File: src/rtl/peripheral_mpram_1r1w_arbiter.sv
// Two-requester arbiter in front of a 1R1W RAM: writes and reads are arbitrated
// separately with round-robin pointers, and a read colliding with a granted write is held off.
module peripheral_mpram_1r1w_arbiter #(
    parameter  int ABITS = 10,
    parameter  int DBITS = 32,
    localparam int BE    = (DBITS + 7) / 8
) (
    input  logic                 clk_i,
    input  logic                 rst_ni,
    input  logic [1:0]           req_valid_i,
    output logic [1:0]           req_ready_o,
    input  logic [1:0]           req_we_i,
    input  logic [2*ABITS-1:0]   req_addr_i,
    input  logic [2*DBITS-1:0]   req_wdata_i,
    input  logic [2*BE-1:0]      req_be_i,
    output logic [1:0]           rsp_valid_o,
    output logic [DBITS-1:0]     rsp_rdata_o,
    output logic [ABITS-1:0]     mem_waddr_o,
    output logic [DBITS-1:0]     mem_din_o,
    output logic                 mem_we_o,
    output logic [BE-1:0]        mem_be_o,
    output logic [ABITS-1:0]     mem_raddr_o,
    input  logic [DBITS-1:0]     mem_dout_i,
    output logic [15:0]          conflict_cnt_o
);

    logic [1:0][ABITS-1:0] addr;
    logic [1:0][DBITS-1:0] wdata;
    logic [1:0][BE-1:0]    be;

    for (genvar k = 0; k < 2; k++) begin : g_req
        assign addr[k]  = req_addr_i[k*ABITS +: ABITS];
        assign wdata[k] = req_wdata_i[k*DBITS +: DBITS];
        assign be[k]    = req_be_i[k*BE +: BE];
    end

    logic       wptr, rptr;
    logic [1:0] wr_req, rd_req;
    logic [1:0] wgnt, rgnt_raw, rgnt;
    logic       w_idx, r_idx;
    logic       denied;
    logic [1:0] rsp_valid_q;
    logic [15:0] cnt_q;

    // Nothing is granted while reset is held, so the RAM never sees a write then.
    assign wr_req = req_valid_i &  req_we_i & {2{rst_ni}};
    assign rd_req = req_valid_i & ~req_we_i & {2{rst_ni}};

    always_comb begin
        wgnt     = '0;
        rgnt_raw = '0;
        if (wr_req == 2'b11) wgnt[wptr] = 1'b1;
        else                 wgnt = wr_req;
        if (rd_req == 2'b11) rgnt_raw[rptr] = 1'b1;
        else                 rgnt_raw = rd_req;
        w_idx = wgnt[1];
        r_idx = rgnt_raw[1];
        // Same-address read/write in one cycle: the write wins, the read retries.
        rgnt = rgnt_raw;
        if ((|wgnt) && (|rgnt_raw) && (addr[w_idx] == addr[r_idx])) rgnt = '0;
    end

    assign req_ready_o = wgnt | rgnt;
    assign denied      = |(req_valid_i & ~req_ready_o);

    assign mem_we_o    = |wgnt;
    assign mem_waddr_o = mem_we_o ? addr[w_idx]  : '0;
    assign mem_din_o   = mem_we_o ? wdata[w_idx] : '0;
    assign mem_be_o    = mem_we_o ? be[w_idx]    : '0;
    assign mem_raddr_o = (|rgnt) ? addr[rgnt[1]] : '0;

    always_ff @(posedge clk_i or negedge rst_ni) begin
        if (!rst_ni) begin
            rsp_valid_q <= '0;
            wptr        <= 1'b0;
            rptr        <= 1'b0;
            cnt_q       <= '0;
        end else begin
            rsp_valid_q <= rgnt;
            if (|wgnt) wptr <= ~w_idx;
            if (|rgnt) rptr <= ~rgnt[1];
            if (denied && (cnt_q != 16'hFFFF)) cnt_q <= cnt_q + 16'd1;
        end
    end

    assign rsp_valid_o    = rsp_valid_q;
    assign rsp_rdata_o    = mem_dout_i;
    assign conflict_cnt_o = cnt_q;

endmodule

File: config.mk
export PLATFORM = ihp-sg13g2
export DESIGN_NAME = peripheral_mpram_1r1w_arbiter
export DESIGN_NICKNAME = d
export VERILOG_FILES = /design/src/rtl/peripheral_mpram_1r1w_arbiter.sv
export SDC_FILE = /design/constraint.sdc
export NUM_CORES = 1
export LEC_CHECK = 0
export ABC_AREA = 0
export ABC_CLOCK_PERIOD_IN_PS = 2000
export BUFFER_PORTS_ARGS = -buffer_cell sg13g2_buf_2
export CAP_MARGIN = 20
export CORE_ASPECT_RATIO = 1.25
export CORE_UTILIZATION = 35
export DETAILED_ROUTE_END_ITERATION = 16
export GPL_TIMING_DRIVEN = 0
export HOLD_SLACK_MARGIN = 0.06
export PLACE_DENSITY = 0.82
export SYNTH_ARGS = -nofsm -noshare
export SYNTH_HDL_FRONTEND = slang
export SYNTH_SLANG_ARGS = --single-unit
File: constraint.sdc
create_clock -name clk_i -period 2 [get_ports clk_i]
set_clock_uncertainty 0.05 [all_clocks]
set_input_delay 0.5 -clock clk_i [delete_from_list [all_inputs] [get_ports clk_i]]
set_output_delay 0.5 -clock clk_i [all_outputs]
set_load 0.1 [all_outputs]
Yosys cells after proc, flatten, opt, wreduce, memory -nomap -nowiden

Cells that the tools add are included.

Bits in latches: 0
Register bits: 20
Memories kept: 0
Memory bits (read-only): 0
Output and inout port bits: 109
Word-level logic and storage cells: 56
Memory bits (writable): 0
Input bits: 130

Eq/ne operators: 4
Divide/modulo/power cells: 0
Shift operators: 0
Reduce and logical (&&, ||, !) cells: 9
Bitwise operators: 10
Multiply operators: 0
$add $sub $neg: 1
Magnitude comparators: 7
Muxes and demuxes: 21

Operator list:

| operator                                           | count |
|---|---|
| 2-to-1 mux 32 bit                                  | 3 |
| 2-to-1 mux 10 bit                                  | 8 |
| adder 16 x 1 -> 16 bit, second input constant      | 1 |
| inequality test 16 bit, second input constant      | 1 |
| 2-to-1 mux 4 bit                                   | 3 |
| bitwise AND 2 bit                                  | 5 |
| == test 10 bit                                     | 1 |
| < comparator 1 x 2 -> 1 bit, second input constant | 5 |
| OR reduction 2 bit                                 | 4 |
| 2-to-1 mux 2 bit                                   | 3 |
| logical AND 1 bit                                  | 5 |
| == test 2 bit, second input constant               | 2 |
| NOT 2 bit                                          | 2 |
| demux 1 bit (select 1 bit)                         | 2 |
| >= comparator 1 bit, second input constant         | 2 |
| 2-to-1 mux 1 bit                                   | 2 |
| NOT 1 bit                                          | 2 |
| OR 2 bit                                           | 1 |

Depth between registers and ports, before layout

Gate-level depths: netlist of the first run.

Depth after elaboration: 15
Gate-level depth with buffers: 9

Worst setup path before layout of the first run

No wires, ideal clock.

Path type: input -> output
Start: input port req_we_i[1]
End: output port req_ready_o[0]
Path buffers: 2
Required time: 1.450 ns
Slack: -0.615 ns
Arrival: 2.065 ns
Cell stages on the path: 8
Cell sequence: buf_4 nand3b_1 a21oi_1 a221oi_1 and2_1 buf_2 nand2b_1 o21ai_1

Cells in the longest elaborated chain, start to end: 11
Elaborated cells on any way between the ends: 20
Classes of those cells: 3 x eq/ne; 7 x mux; 6 x bitwise; 4 x reduce/logical

RTL lines:

| what                                                  | RTL line | source |
|---|---|---|
| from (decl)                                           | 12       | `input logic [1:0] req_we_i,` |
| NOT 2 bit                                             | 47       | `assign rd_req = req_valid_i & ~req_we_i & {2{rst_ni}};` |
| bitwise AND 2 bit (2 in series)                       | 47       |  |
| == test 2 bit                                         | 54       | `if (rd_req == 2'b11) rgnt_raw[rptr] = 1'b1;` |
| 2-to-1 mux 2 bit                                      | 54       |  |
| 2-to-1 mux 10 bit (not written as such) (2 in series) | 60       | `if ((\|wgnt) && (\|rgnt_raw) && (addr[w_idx] == addr[r_idx])) rgnt = '0;` |
| == test 10 bit                                        | 60       |  |
| logical AND 1 bit                                     | 60       |  |
| 2-to-1 mux 2 bit                                      | 60       |  |
| OR 2 bit *                                            | 63       | `assign req_ready_o = wgnt \| rgnt;` |
| to (decl)                                             | 11       | `output logic [1:0] req_ready_o,` |

Mark *: on every way between the ends. The rest lies on a longest branch, timed or not. The select of a mux whose other input is x is not followed.

Worst setup path in the final report of the first run

Start: input port req_addr_i[17]
End: output port req_ready_o[0]

Cells in the longest elaborated chain, start to end: 6
Elaborated cells on any way between the ends: 8
Classes of those cells: 1 x eq/ne; 5 x mux; 1 x bitwise; 1 x reduce/logical

RTL lines:

| what                                                  | RTL line | source |
|---|---|---|
| from (decl)                                           | 13       | `input logic [2*ABITS-1:0] req_addr_i,` |
| 2-to-1 mux 10 bit (not written as such) (2 in series) | 60       |  |
| == test 10 bit *                                      | 60       |  |
| logical AND 1 bit *                                   | 60       |  |
| 2-to-1 mux 2 bit *                                    | 60       |  |
| OR 2 bit *                                            | 63       |  |

Marks and branches as above.

==> run_results.csv, run 1 <==
group,metric,value,unit
outcome,status,"finished, violations left",
outcome,violations,"negative setup slack",
sta,finalHoldViolCount,0,
sta,drv_fanout,0,
logic_synthesis,synth_compound_area_share,22.6,%
sta,fin_ws,-0.229,ns
placed_design,hpwlAfterDp,13200,um
sta,setup-violations-final,58,
clock_tree,hold_buffers,0,
global_routing,track_usage,12.6,%
cells_and_area,final_cell_area,0.00808,mm2
global_routing,grt_pass1_vias,3380,
logic_synthesis,synth_area_leaders,"dfrbpq_1 (26%), a22oi_1 (11%), buf_1 (8.9%), nand2_1 (7.2%), inv_1 (7.1%)",
die,start_util,35.9,%
pwr,power_density,274,mW/mm2
global_routing,antenna_found_initial,0,
logic_synthesis,synth_mux_area_share,0.969,%
critical_path,critPathArrivalTime,1.68,ns
global_routing,grt_first_pass_wirelength,26100,um
critical_path,crit_fanout,4,
critical_path,worstSetupPathType,"primary input to output pin",
logic_synthesis,yosys.area.top_type,"dfrbpq_1",
logic_synthesis,synth_fp_nets,456,
clock_tree,cts_made_buffers,5,
pwr,peakVddDrop,3.33,mV
sta,rsz0062_at_grt,"yes",
sta,fmax,449,MHz
hold_path,hold_depth,1,
die,die_h,151,um
sta,slew_headroom,87.9,%
critical_path,worst_setup_path_end_kind,"output pin",
die,io_pins,239,
pwr,leakage,268,nW
cells_and_area,nNetsFinal,717,
sta,post-route-period-util,111,%
critical_path,cp-startpoint,"req_addr_i[17]",
critical_path,cp_data_required_time,1.45,ns
sta,period_needed,2.23,ns
clock_tree,root_buffer,"buf_4",
logic_synthesis,syn_inst,326,
logic_synthesis,synth_top_area_share,26.2,%
clock_tree,cts.htree.levels,2,
routing,dr_wl_metal3,7140,um
routing,dr_wl_metal4,1560,um
critical_path,rr_worst_depth,12,
placed_design,port_buffers,205,
clock_tree,insertion_delay,0.19,ns
clock_tree,cts.sinks,20,
placed_design,place_area,0.00591,mm2
pwr,clkPwrFrac,8.1,%
cells_and_area,fin_util,77.3,%
routing,ant_nets,0,
logic_synthesis,synth.distinct_cells,30,
critical_path,r2r_start,"wptr$_DFFE_PN0P_",
clock_tree,cts_tree,"done",
routing,drc,0,
clock_tree,cts_buffer_depth,2,
routing,routed-via-count,3507,
logic_synthesis,yosys.area_share.simple,25.9,%
logic_synthesis,syn_area_per_cell,11.5,um2
logic_synthesis,synth-xor-area-share,6.20,%
cells_and_area,instances_no_fill,585,
routing,firstDrtPassIters,5,
logic_synthesis,ys_warn_count,1,
sta,timing.setup.tns,-6.59,ns
die,tap_cells,0,
placed_design,dp_cells,552,
routing,drt-metal2-wl,10100,um
pwr,seqPwrFrac,32.9,%
critical_path,ff2ff_setup_slack,0.35,ns
sta,report.final.slew_viol_count,0,
cells_and_area,antenna_cells,0,
logic_synthesis,seq_area_frac_synth,26.2,%
die,fp-row-count,30,
clock_tree,cts.clk_slew.worst_paths,0.04,ns
sta,worst_slew_pin_slew,0.303,ns
hold_path,min_from,"conflict_cnt_o[7]$_DFFE_PN0P_",
cells_and_area,area_growth,116,%
placed_design,gp_congestion,0.648,
logic_synthesis,syn-cell-area,0.00375,mm2
pwr,swShare,46.1,%
pwr,combPwrFrac,59.0,%
routing,vias_per_cell,5.99,
hold_path,hp-class,"flip-flop to flip-flop",
die,core-area,0.0105,mm2
logic_synthesis,synth_comb_area_leader,"simple AND/OR/NAND/NOR gates",
die,die_area,0.0192,mm2
die,dieWidth,128,um
global_routing,grt_remaining_overflow,0,
logic_synthesis,ys_seq_elements,20,
critical_path,startpoint_type,"primary input",
pwr,switchingPower,1.02,mW
cells_and_area,drive_gt1_share,49.7,%
run,drv_cap,0,
pwr,internal_power,1.19,mW
routing,drtIter0Drc,246,
routing,wl_per_cell,32.1,um
routing,totalWireLength,18800,um
global_routing,grt_start_max_net_pins,9,
==> stage by stage <==
step	hold WS (ns)	setup slack, ns	power (mW)
2_1_floorplan	0.242	-0.544	1.55
3_3_place_gp	0.225	-0.616	1.80
3_5_place_dp	0.234	-1.17	1.83
4_1_cts	0.240	-0.223	2.18
5_1_grt	0.253	-0.295	2.29
6_report	0.237	-0.229	2.21
==> cells in the mapped netlist, drive strengths merged <==
cell type / instances
and3: 1
a21oi: 30
nor2b: 5
o21ai: 7
nor2: 9
nand2: 37
nand3b: 4
a21o: 2
xnor2: 5
nand4: 4
inv: 49
nor3: 4
xor2: 11
buf: 51
and2: 7
nand3: 19
a221oi: 4
nand2b: 9
dfrbpq: 20
and4: 5
nor4: 2
mux2: 2
a22oi: 39
==> what timing repair did <==
action                                  CTS  global route
gates cloned                              0             0
pin swaps                                48             8
gates resized for setup                 211            28
setup buffers                            28            10
endpoints found under the setup margin   78            74
==> power by group through the flow <==
stage | Sequential [mW] | Clock, mW | Combinational, mW
5_1_grt | 0.741 | 0.200 | 1.35
3_3_place_gp | 0.729 | 0 | 1.07
4_1_cts | 0.729 | 0.181 | 1.27
3_5_place_dp | 0.735 | 0 | 1.09
6_report | 0.728 | 0.178 | 1.30
2_1_floorplan | 1.02 | 0 | 0.530
==> layout make-up <==
type                       count  area, um2
inverter                      49        278
sequential                    20        980
clock buffer                   5       72.6
multi-input combinational    206       2250
timing repair buffer         256       3820
buffer                        49        677
fill                         407       2370
==> kinds of logic (layout without fill, tap and decap cells) <==
group | Yosys count | after routing
AOI/OAI and AO/OA | 82 | 82
xor gates and xnor gates | 16 | 16
buffers and inverters | 100 | 359
DFF | 20 | 20
muxes | 2 | 2
and+or+nand+nor | 106 | 106
==> layer usage <==
metal / GRT usage, % / part of all wire (%)
Metal4: 0.499 / 8.3
Metal5: 0 / 0
Metal2: 35.6 / 54
Metal3: 16.8 / 38
==> critical path, stage by stage <==
cell and delay (ns):
buf_2 0.08, xor2_1 0.11, nor4_2 0.15, nand4_1 0.12, a221oi_1 0.18, and2_2 0.18, nand2b_2 0.11, o21ai_1 0.10
buf_8 0.14
==> cell usage in the layout (no fill, tap or decap), drive strengths merged <==
| cell type | Yosys | routed |
|---|---|---|
| buf | 51 | 310 |
| inv | 49 | 49 |
| a22oi | 39 | 39 |
| nand2 | 37 | 37 |
| a21oi | 30 | 30 |
| dfrbpq | 20 | 20 |
| nand3 | 19 | 19 |
| xor2 | 11 | 11 |
| nand2b | 9 | 9 |
| nor2 | 9 | 9 |
| o21ai | 7 | 7 |
| and2 | 7 | 7 |
| nor2b | 5 | 5 |
| xnor2 | 5 | 5 |
| and4 | 5 | 5 |
| nand3b | 4 | 4 |
| nand4 | 4 | 4 |
| a221oi | 4 | 4 |
| nor3 | 4 | 4 |
| nor4 | 2 | 2 |
| a21o | 2 | 2 |
| mux2 | 2 | 2 |
| and3 | 1 | 1 |
==> final timing paths <==
kind / endpoint
setup / recovery: req_ready_o[0]
hold reg to reg: conflict_cnt_o[7]$_DFFE_PN0P_
setup reg to reg: conflict_cnt_o[7]$_DFFE_PN0P_
hold / removal: conflict_cnt_o[7]$_DFFE_PN0P_
max in group asynchronous: conflict_cnt_o[2]$_DFFE_PN0P_
min in group asynchronous: conflict_cnt_o[12]$_DFFE_PN0P_
==> state kept, by name, summed over array words and instances (netlist names) <==
signal	count
wptr	1
conflict_cnt_o	16
rptr	1
rsp_valid_o	2
Note: power is estimated with default switching activity, not from simulation.
==> run 2, diff against run 1 <==
- GPL_ROUTABILITY_DRIVEN: not set -> 1
- PLACE_DENSITY: 0.82 -> 0.78
==> run 2 against run 1 <==
The run still ends with negative setup slack unresolved; first-iteration DRC count grew 72%; count of clock-buffer cells in the layout unchanged; sequential share of layout area rose by 0.45 points; critical path depth rose by 1; non-clock buffer count up 3; critical path type unchanged; critical endpoint unchanged.
==> run_results.csv, run 2 (synthesis results as in run 1) <==
group,metric,value,unit
clock_tree,cts.clk_slew.worst_paths,0.04,ns
cells_and_area,final_cell_mix,"buf_2 (145), buf_8 (75), buf_1 (67), inv_1 (44), a22oi_1 (39)",
sta,slew_headroom,86.6,%
sta,fin_ws,-0.390,ns
outcome,status,"finished, violations left",
clock_tree,root_buffer,"buf_4",
global_routing,antenna_found_initial,0,
critical_path,cpPeakStageDelay,0.20,ns
placed_design,gp_congestion,0.781,
cells_and_area,nNetsFinal,720,
critical_path,crit_slowest_cell,"a221oi_1",
die,fp-row-count,30,
clock_tree,cts_tree,"done",
cells_and_area,largest_reg_flops,16,
critical_path,path_delay_family,"simple AND/OR/NAND/NOR gates",
sta,finalHoldViolCount,0,
placed_design,dp_cells,553,
routing,firstDrtPassIters,5,
routing,wl_per_cell,37.3,um
critical_path,cp_data_required_time,1.45,ns
cells_and_area,multiInputGateArea,0.00225,mm2
global_routing,grt_remaining_overflow,0,
clock_tree,insertion_delay,0.19,ns
pwr,leakage,284,nW
cells_and_area,antenna_cells,0,
global_routing,grt_start_max_net_pins,9,
global_routing,track_usage,14.1,%
sta,report.final.slew_viol_count,0,
die,dieWidth,128,um
pwr,peakVddDrop,3.85,mV
clock_tree,cts.sinks,20,
cells_and_area,drive_gt1_share,49.1,%
cells_and_area,final_cell_area,0.00779,mm2
routing,drtIter0Drc,422,
sta,setup-violations-final,60,
hold_path,hp-class,"flip-flop to flip-flop",
die,start_util,35.9,%
die,core-area,0.0105,mm2
global_routing,grt_pass1_vias,3512,
clock_tree,cts_made_buffers,5,
cells_and_area,instances_no_fill,588,
critical_path,worstSetupPathType,"primary input to output pin",
critical_path,critPathBufInv,3,
pwr,power_density,283,mW/mm2
routing,routed-via-count,3767,
critical_path,critPathArrivalTime,1.84,ns
pwr,power,2.20,mW
sta,period_needed,2.39,ns
routing,drc,0,
sta,worst_slew_pin_slew,0.337,ns
die,die_h,151,um
sta,fmax,418,MHz
global_routing,grt_first_pass_wirelength,28600,um
placed_design,hpwlAfterDp,13600,um
cells_and_area,area_growth,108,%
run,drv_cap,0,
critical_path,worst_setup_path_end_kind,"output pin",
placed_design,dpl_worst_slack,-1.08,ns
critical_path,crit_fanout,3,
cells_and_area,final-seq-area,980,um2
cells_and_area,fillers,391,
placed_design,place_area,0.00591,mm2
clock_tree,hold_buffers,0,
routing,vias_per_cell,6.41,
die,io_pins,239,
routing,ant_nets,0,
die,tap_cells,0,
clock_tree,cts.htree.levels,2,
sta,post-route-period-util,119,%
critical_path,startpoint_type,"primary input",
placed_design,port_buffers,205,
cells_and_area,final_common_cell,"buf_2",
sta,rsz0062_at_grt,"yes",
clock_tree,cts_buffer_depth,2,
cells_and_area,fin_util,74.6,%
die,die_area,0.0192,mm2
routing,totalWireLength,22000,um
outcome,violations,"negative setup slack",
critical_path,crit_chain,"buf_2, xor2_1, nor4_2, nand4_1, a221oi_1, and2_2, nand2b_1, buf_1, o21ai_1, buf_8",
sta,drv_fanout,0,
run 2: report_power, final:
group	internal, mW	switching [mW]	total, mW
clock network	0.0917	0.0805	0.172
logic	0.413	0.889	1.30
registers	0.664	0.0650	0.729
total	1.17	1.03	2.20
run 2: per-stage QoR:
step | setup TNS, ns | hold slack [ns]
2_1_floorplan | -3.12 | 0.242
3_3_place_gp | -25.69 | 0.224
3_5_place_dp | -60.57 | 0.242
4_1_cts | -2.24 | 0.256
5_1_grt | -12.49 | 0.272
6_report | -9.36 | 0.251
run 2: layout make-up:
type / count / share of cell area, %
inverter: 49 / 3.54
sequential: 20 / 12.6
multi-input combinational: 206 / 28.9
clock buffer: 5 / 0.931
buffer: 47 / 6.96
timing repair buffer: 261 / 47.1
run 2: worst paths after layout:
kind                                                     start                             end  slack [ns]  depth (start not counted)
worst max-delay path                            req_addr_i[19]                  req_ready_o[0]       -0.39                         10
worst min-delay path            conflict_cnt_o[12]$_DFFE_PN0P_  conflict_cnt_o[12]$_DFFE_PN0P_        0.25                          1
worst max register to register                wptr$_DFFE_PN0P_                rptr$_DFFE_PN0P_        0.11                         17
max in group asynchronous                               rst_ni  conflict_cnt_o[10]$_DFFE_PN0P_        1.15                          3
worst min register to register  conflict_cnt_o[12]$_DFFE_PN0P_  conflict_cnt_o[12]$_DFFE_PN0P_        0.25                          1
min in group asynchronous                               rst_ni   conflict_cnt_o[7]$_DFFE_PN0P_        0.43                          1
run 2: what timing repair did:
action,in CTS,in global routing
gates resized for setup,187,31
pin swaps,18,10
endpoints found under the setup margin,77,76
setup buffers,37,10
run 2: layer usage:
metal	track usage (%)	up-vias	wire length, um
Metal5	0	-	53
Metal4	2.35	6	3090
Metal3	19.0	388	8580
Metal2	37.8	1759	10200
Metal1	-	1614	-
==> run 3, diff against run 2 <==
- CTS_BUF_LIST: not set -> sg13g2_buf_16
==> run 3 against run 2 <==
The run still ends with negative setup slack unresolved; flip-flop and latch count unchanged; highest routed layer unchanged; worst setup slack improved by 0.069 ns; maximum frequency increased by 3.0%; clock power increased to 2.8 times the previous value; via count increased by 1.3%; cell area increased by 1.9%; die area unchanged; non-clock buffer count decreased by 4; global-route usage about the same; final cell count decreased by 0.68%; combinational power about the same; register-to-register slack improved by 0.36 ns; critical endpoint unchanged.
==> run_results.csv, run 3 (synthesis results as in run 1) <==
group,metric,value,unit
die,start_util,35.9,%
clock_tree,cts.sinks,20,
cells_and_area,fillers,373,
sta,slew_headroom,89.1,%
sta,fmax,431,MHz
global_routing,antenna_found_initial,0,
routing,firstDrtPassIters,4,
sta,setup-violations-final,57,
routing,totalWireLength,22000,um
clock_tree,root_buffer,"buf_16",
cells_and_area,area_growth,112,%
sta,rsz0062_at_grt,"yes",
placed_design,port_buffers,205,
critical_path,r2r-end,"conflict_cnt_o[7]$_DFFE_PN0P_",
critical_path,crit_fanout,3,
run,drv_cap,0,
critical_path,ff2ff_setup_slack,0.47,ns
die,io_pins,239,
sta,finalHoldViolCount,0,
cells_and_area,final_cell_mix,"buf_2 (148), buf_8 (77), buf_1 (60), inv_1 (43), a22oi_1 (39)",
critical_path,cp-startpoint,"req_addr_i[12]",
pwr,leakage,281,nW
routing,dr_wl_metal3,8640,um
pwr,peakVddDrop,3.08,mV
global_routing,grt_remaining_overflow,0,
clock_tree,insertion_delay,0.13,ns
clock_tree,cts_buffer_depth,2,
sta,post-route-period-util,116,%
clock_tree,cts.clk_slew.worst_paths,0.02,ns
hold_path,hp-class,"flip-flop to flip-flop",
cells_and_area,nNetsFinal,716,
sta,report.final.slew_viol_count,0,
routing,drt-metal2-wl,10300,um
routing,ant_nets,0,
die,core-area,0.0105,mm2
pwr,power_density,317,mW/mm2
sta,period_needed,2.32,ns
critical_path,worstSetupPathType,"primary input to output pin",
placed_design,dp_cells,553,
sta,fin_ws,-0.320,ns
placed_design,gp_congestion,0.781,
die,tap_cells,0,
critical_path,startpoint_type,"primary input",
routing,wl_per_cell,37.6,um
clock_tree,cts_made_buffers,5,
global_routing,grt_pass1_vias,3544,
outcome,violations,"negative setup slack",
critical_path,cp_data_required_time,1.45,ns
routing,drc,0,
routing,dr_wl_metal4,2930,um
cells_and_area,instances_no_fill,584,
sta,drv_fanout,0,
critical_path,rr_worst_depth,10,
outcome,status,"finished, violations left",
cells_and_area,largest_reg_flops,16,
cells_and_area,final_cell_area,0.00794,mm2
critical_path,worst_setup_path_end_kind,"output pin",
routing,drtIter0Drc,507,
sta,worst_slew_pin_slew,0.273,ns
cells_and_area,fin_util,76.0,%
cells_and_area,drive_gt1_share,50.0,%
critical_path,r2r_start,"wptr$_DFFE_PN0P_",
die,die_h,151,um
global_routing,grt_first_pass_wirelength,28500,um
routing,vias_per_cell,6.53,
critical_path,critPathArrivalTime,1.77,ns
global_routing,grt_start_max_net_pins,9,
cells_and_area,antenna_cells,0,
placed_design,place_area,0.00591,mm2
die,fp-row-count,30,
die,dieWidth,128,um
routing,routed-via-count,3816,
die,die_area,0.0192,mm2
clock_tree,cts.htree.levels,2,
clock_tree,cts_tree,"done",
placed_design,hpwlAfterDp,13600,um
critical_path,worstSetupEndpoint,"req_ready_o[0]",
global_routing,track_usage,14.1,%
cells_and_area,final_common_cell,"buf_2",
-- run 3: changes by cell type in the layout (fill, tap and decap cells not counted), moves of 2 or more --
cell    previous run  this run
buf_4             15         8
buf_16            11        16
buf_8             75        77
buf_2            145       148
buf_1             67        60
-- run 3: worst min-delay path by stage --
| stage | start | to | slack [ns] | cells after the start |
|---|---|---|---|---|
| 2_1_floorplan | wptr$_DFFE_PN0P_ | wptr$_DFFE_PN0P_ | 0.24 | 2 |
| 3_3_place_gp | conflict_cnt_o[12]$_DFFE_PN0P_ | conflict_cnt_o[12]$_DFFE_PN0P_ | 0.22 | 1 |
| 3_5_place_dp | conflict_cnt_o[12]$_DFFE_PN0P_ | conflict_cnt_o[12]$_DFFE_PN0P_ | 0.24 | 1 |
| 4_1_cts | conflict_cnt_o[12]$_DFFE_PN0P_ | conflict_cnt_o[12]$_DFFE_PN0P_ | 0.25 | 1 |
| 5_1_grt | conflict_cnt_o[12]$_DFFE_PN0P_ | conflict_cnt_o[12]$_DFFE_PN0P_ | 0.26 | 1 |
| 6_report | conflict_cnt_o[12]$_DFFE_PN0P_ | conflict_cnt_o[12]$_DFFE_PN0P_ | 0.24 | 1 |
-- run 3: repair_timing --
item	4_1_cts	5_1_grt
resized for setup	187	36
pin swaps	18	12
hold buffers	0	0
hold endpoints to repair	0	0
setup buffers	35	11
endpoints found under the setup margin	78	76
gates cloned	0	0
-- run 3: power by group --
group / internal [mW] / total, mW / switching (mW)
logic: 0.416 / 1.30 / 0.889
registers: 0.667 / 0.729 / 0.0626
clock network: 0.363 / 0.483 / 0.119
total: 1.45 / 2.52 / 1.07
-- run 3: worst max-delay path: stages --
cell and delay (ns):
buf_2 0.08, xor2_1 0.12, nor2_1 0.15, nand4_1 0.16, a221oi_1 0.18, and2_2 0.17
nand2b_1 0.08, buf_1 0.09, o21ai_1 0.10, buf_8 0.13
-- run 3: layer usage --
metal / GRT usage [%] / part of all wire, % / up-vias
Metal1: - / - / 1609
Metal2: 37.3 / 47 / 1811
Metal3: 19.3 / 39 / 382
Metal4: 2.35 / 13 / 14
Metal5: 0 / 0.29 / -
-- run 3: cell type report --
cell class,instances,area [um2],area share (%)
clock buffers,5,227,2.86
repair buffers,257,3670,46.2
plain buffers,47,543,6.83
inverters,49,278,3.50
multi-input cells,206,2250,28.3
flip-flops and latches,20,980,12.3
-- run 3: per-stage QoR --
stage / setup slack, ns / total power [mW] / setup TNS (ns) / hold slack, ns
floorplan: -0.544 / 1.55 / -3.12 / 0.242
global placement: -0.620 / 1.80 / -25.69 / 0.224
detailed placement: -1.08 / 1.83 / -60.57 / 0.242
CTS: -0.179 / 2.46 / -2.26 / 0.249
global route: -0.414 / 2.60 / -11.05 / 0.263
finish: -0.320 / 2.52 / -7.99 / 0.243
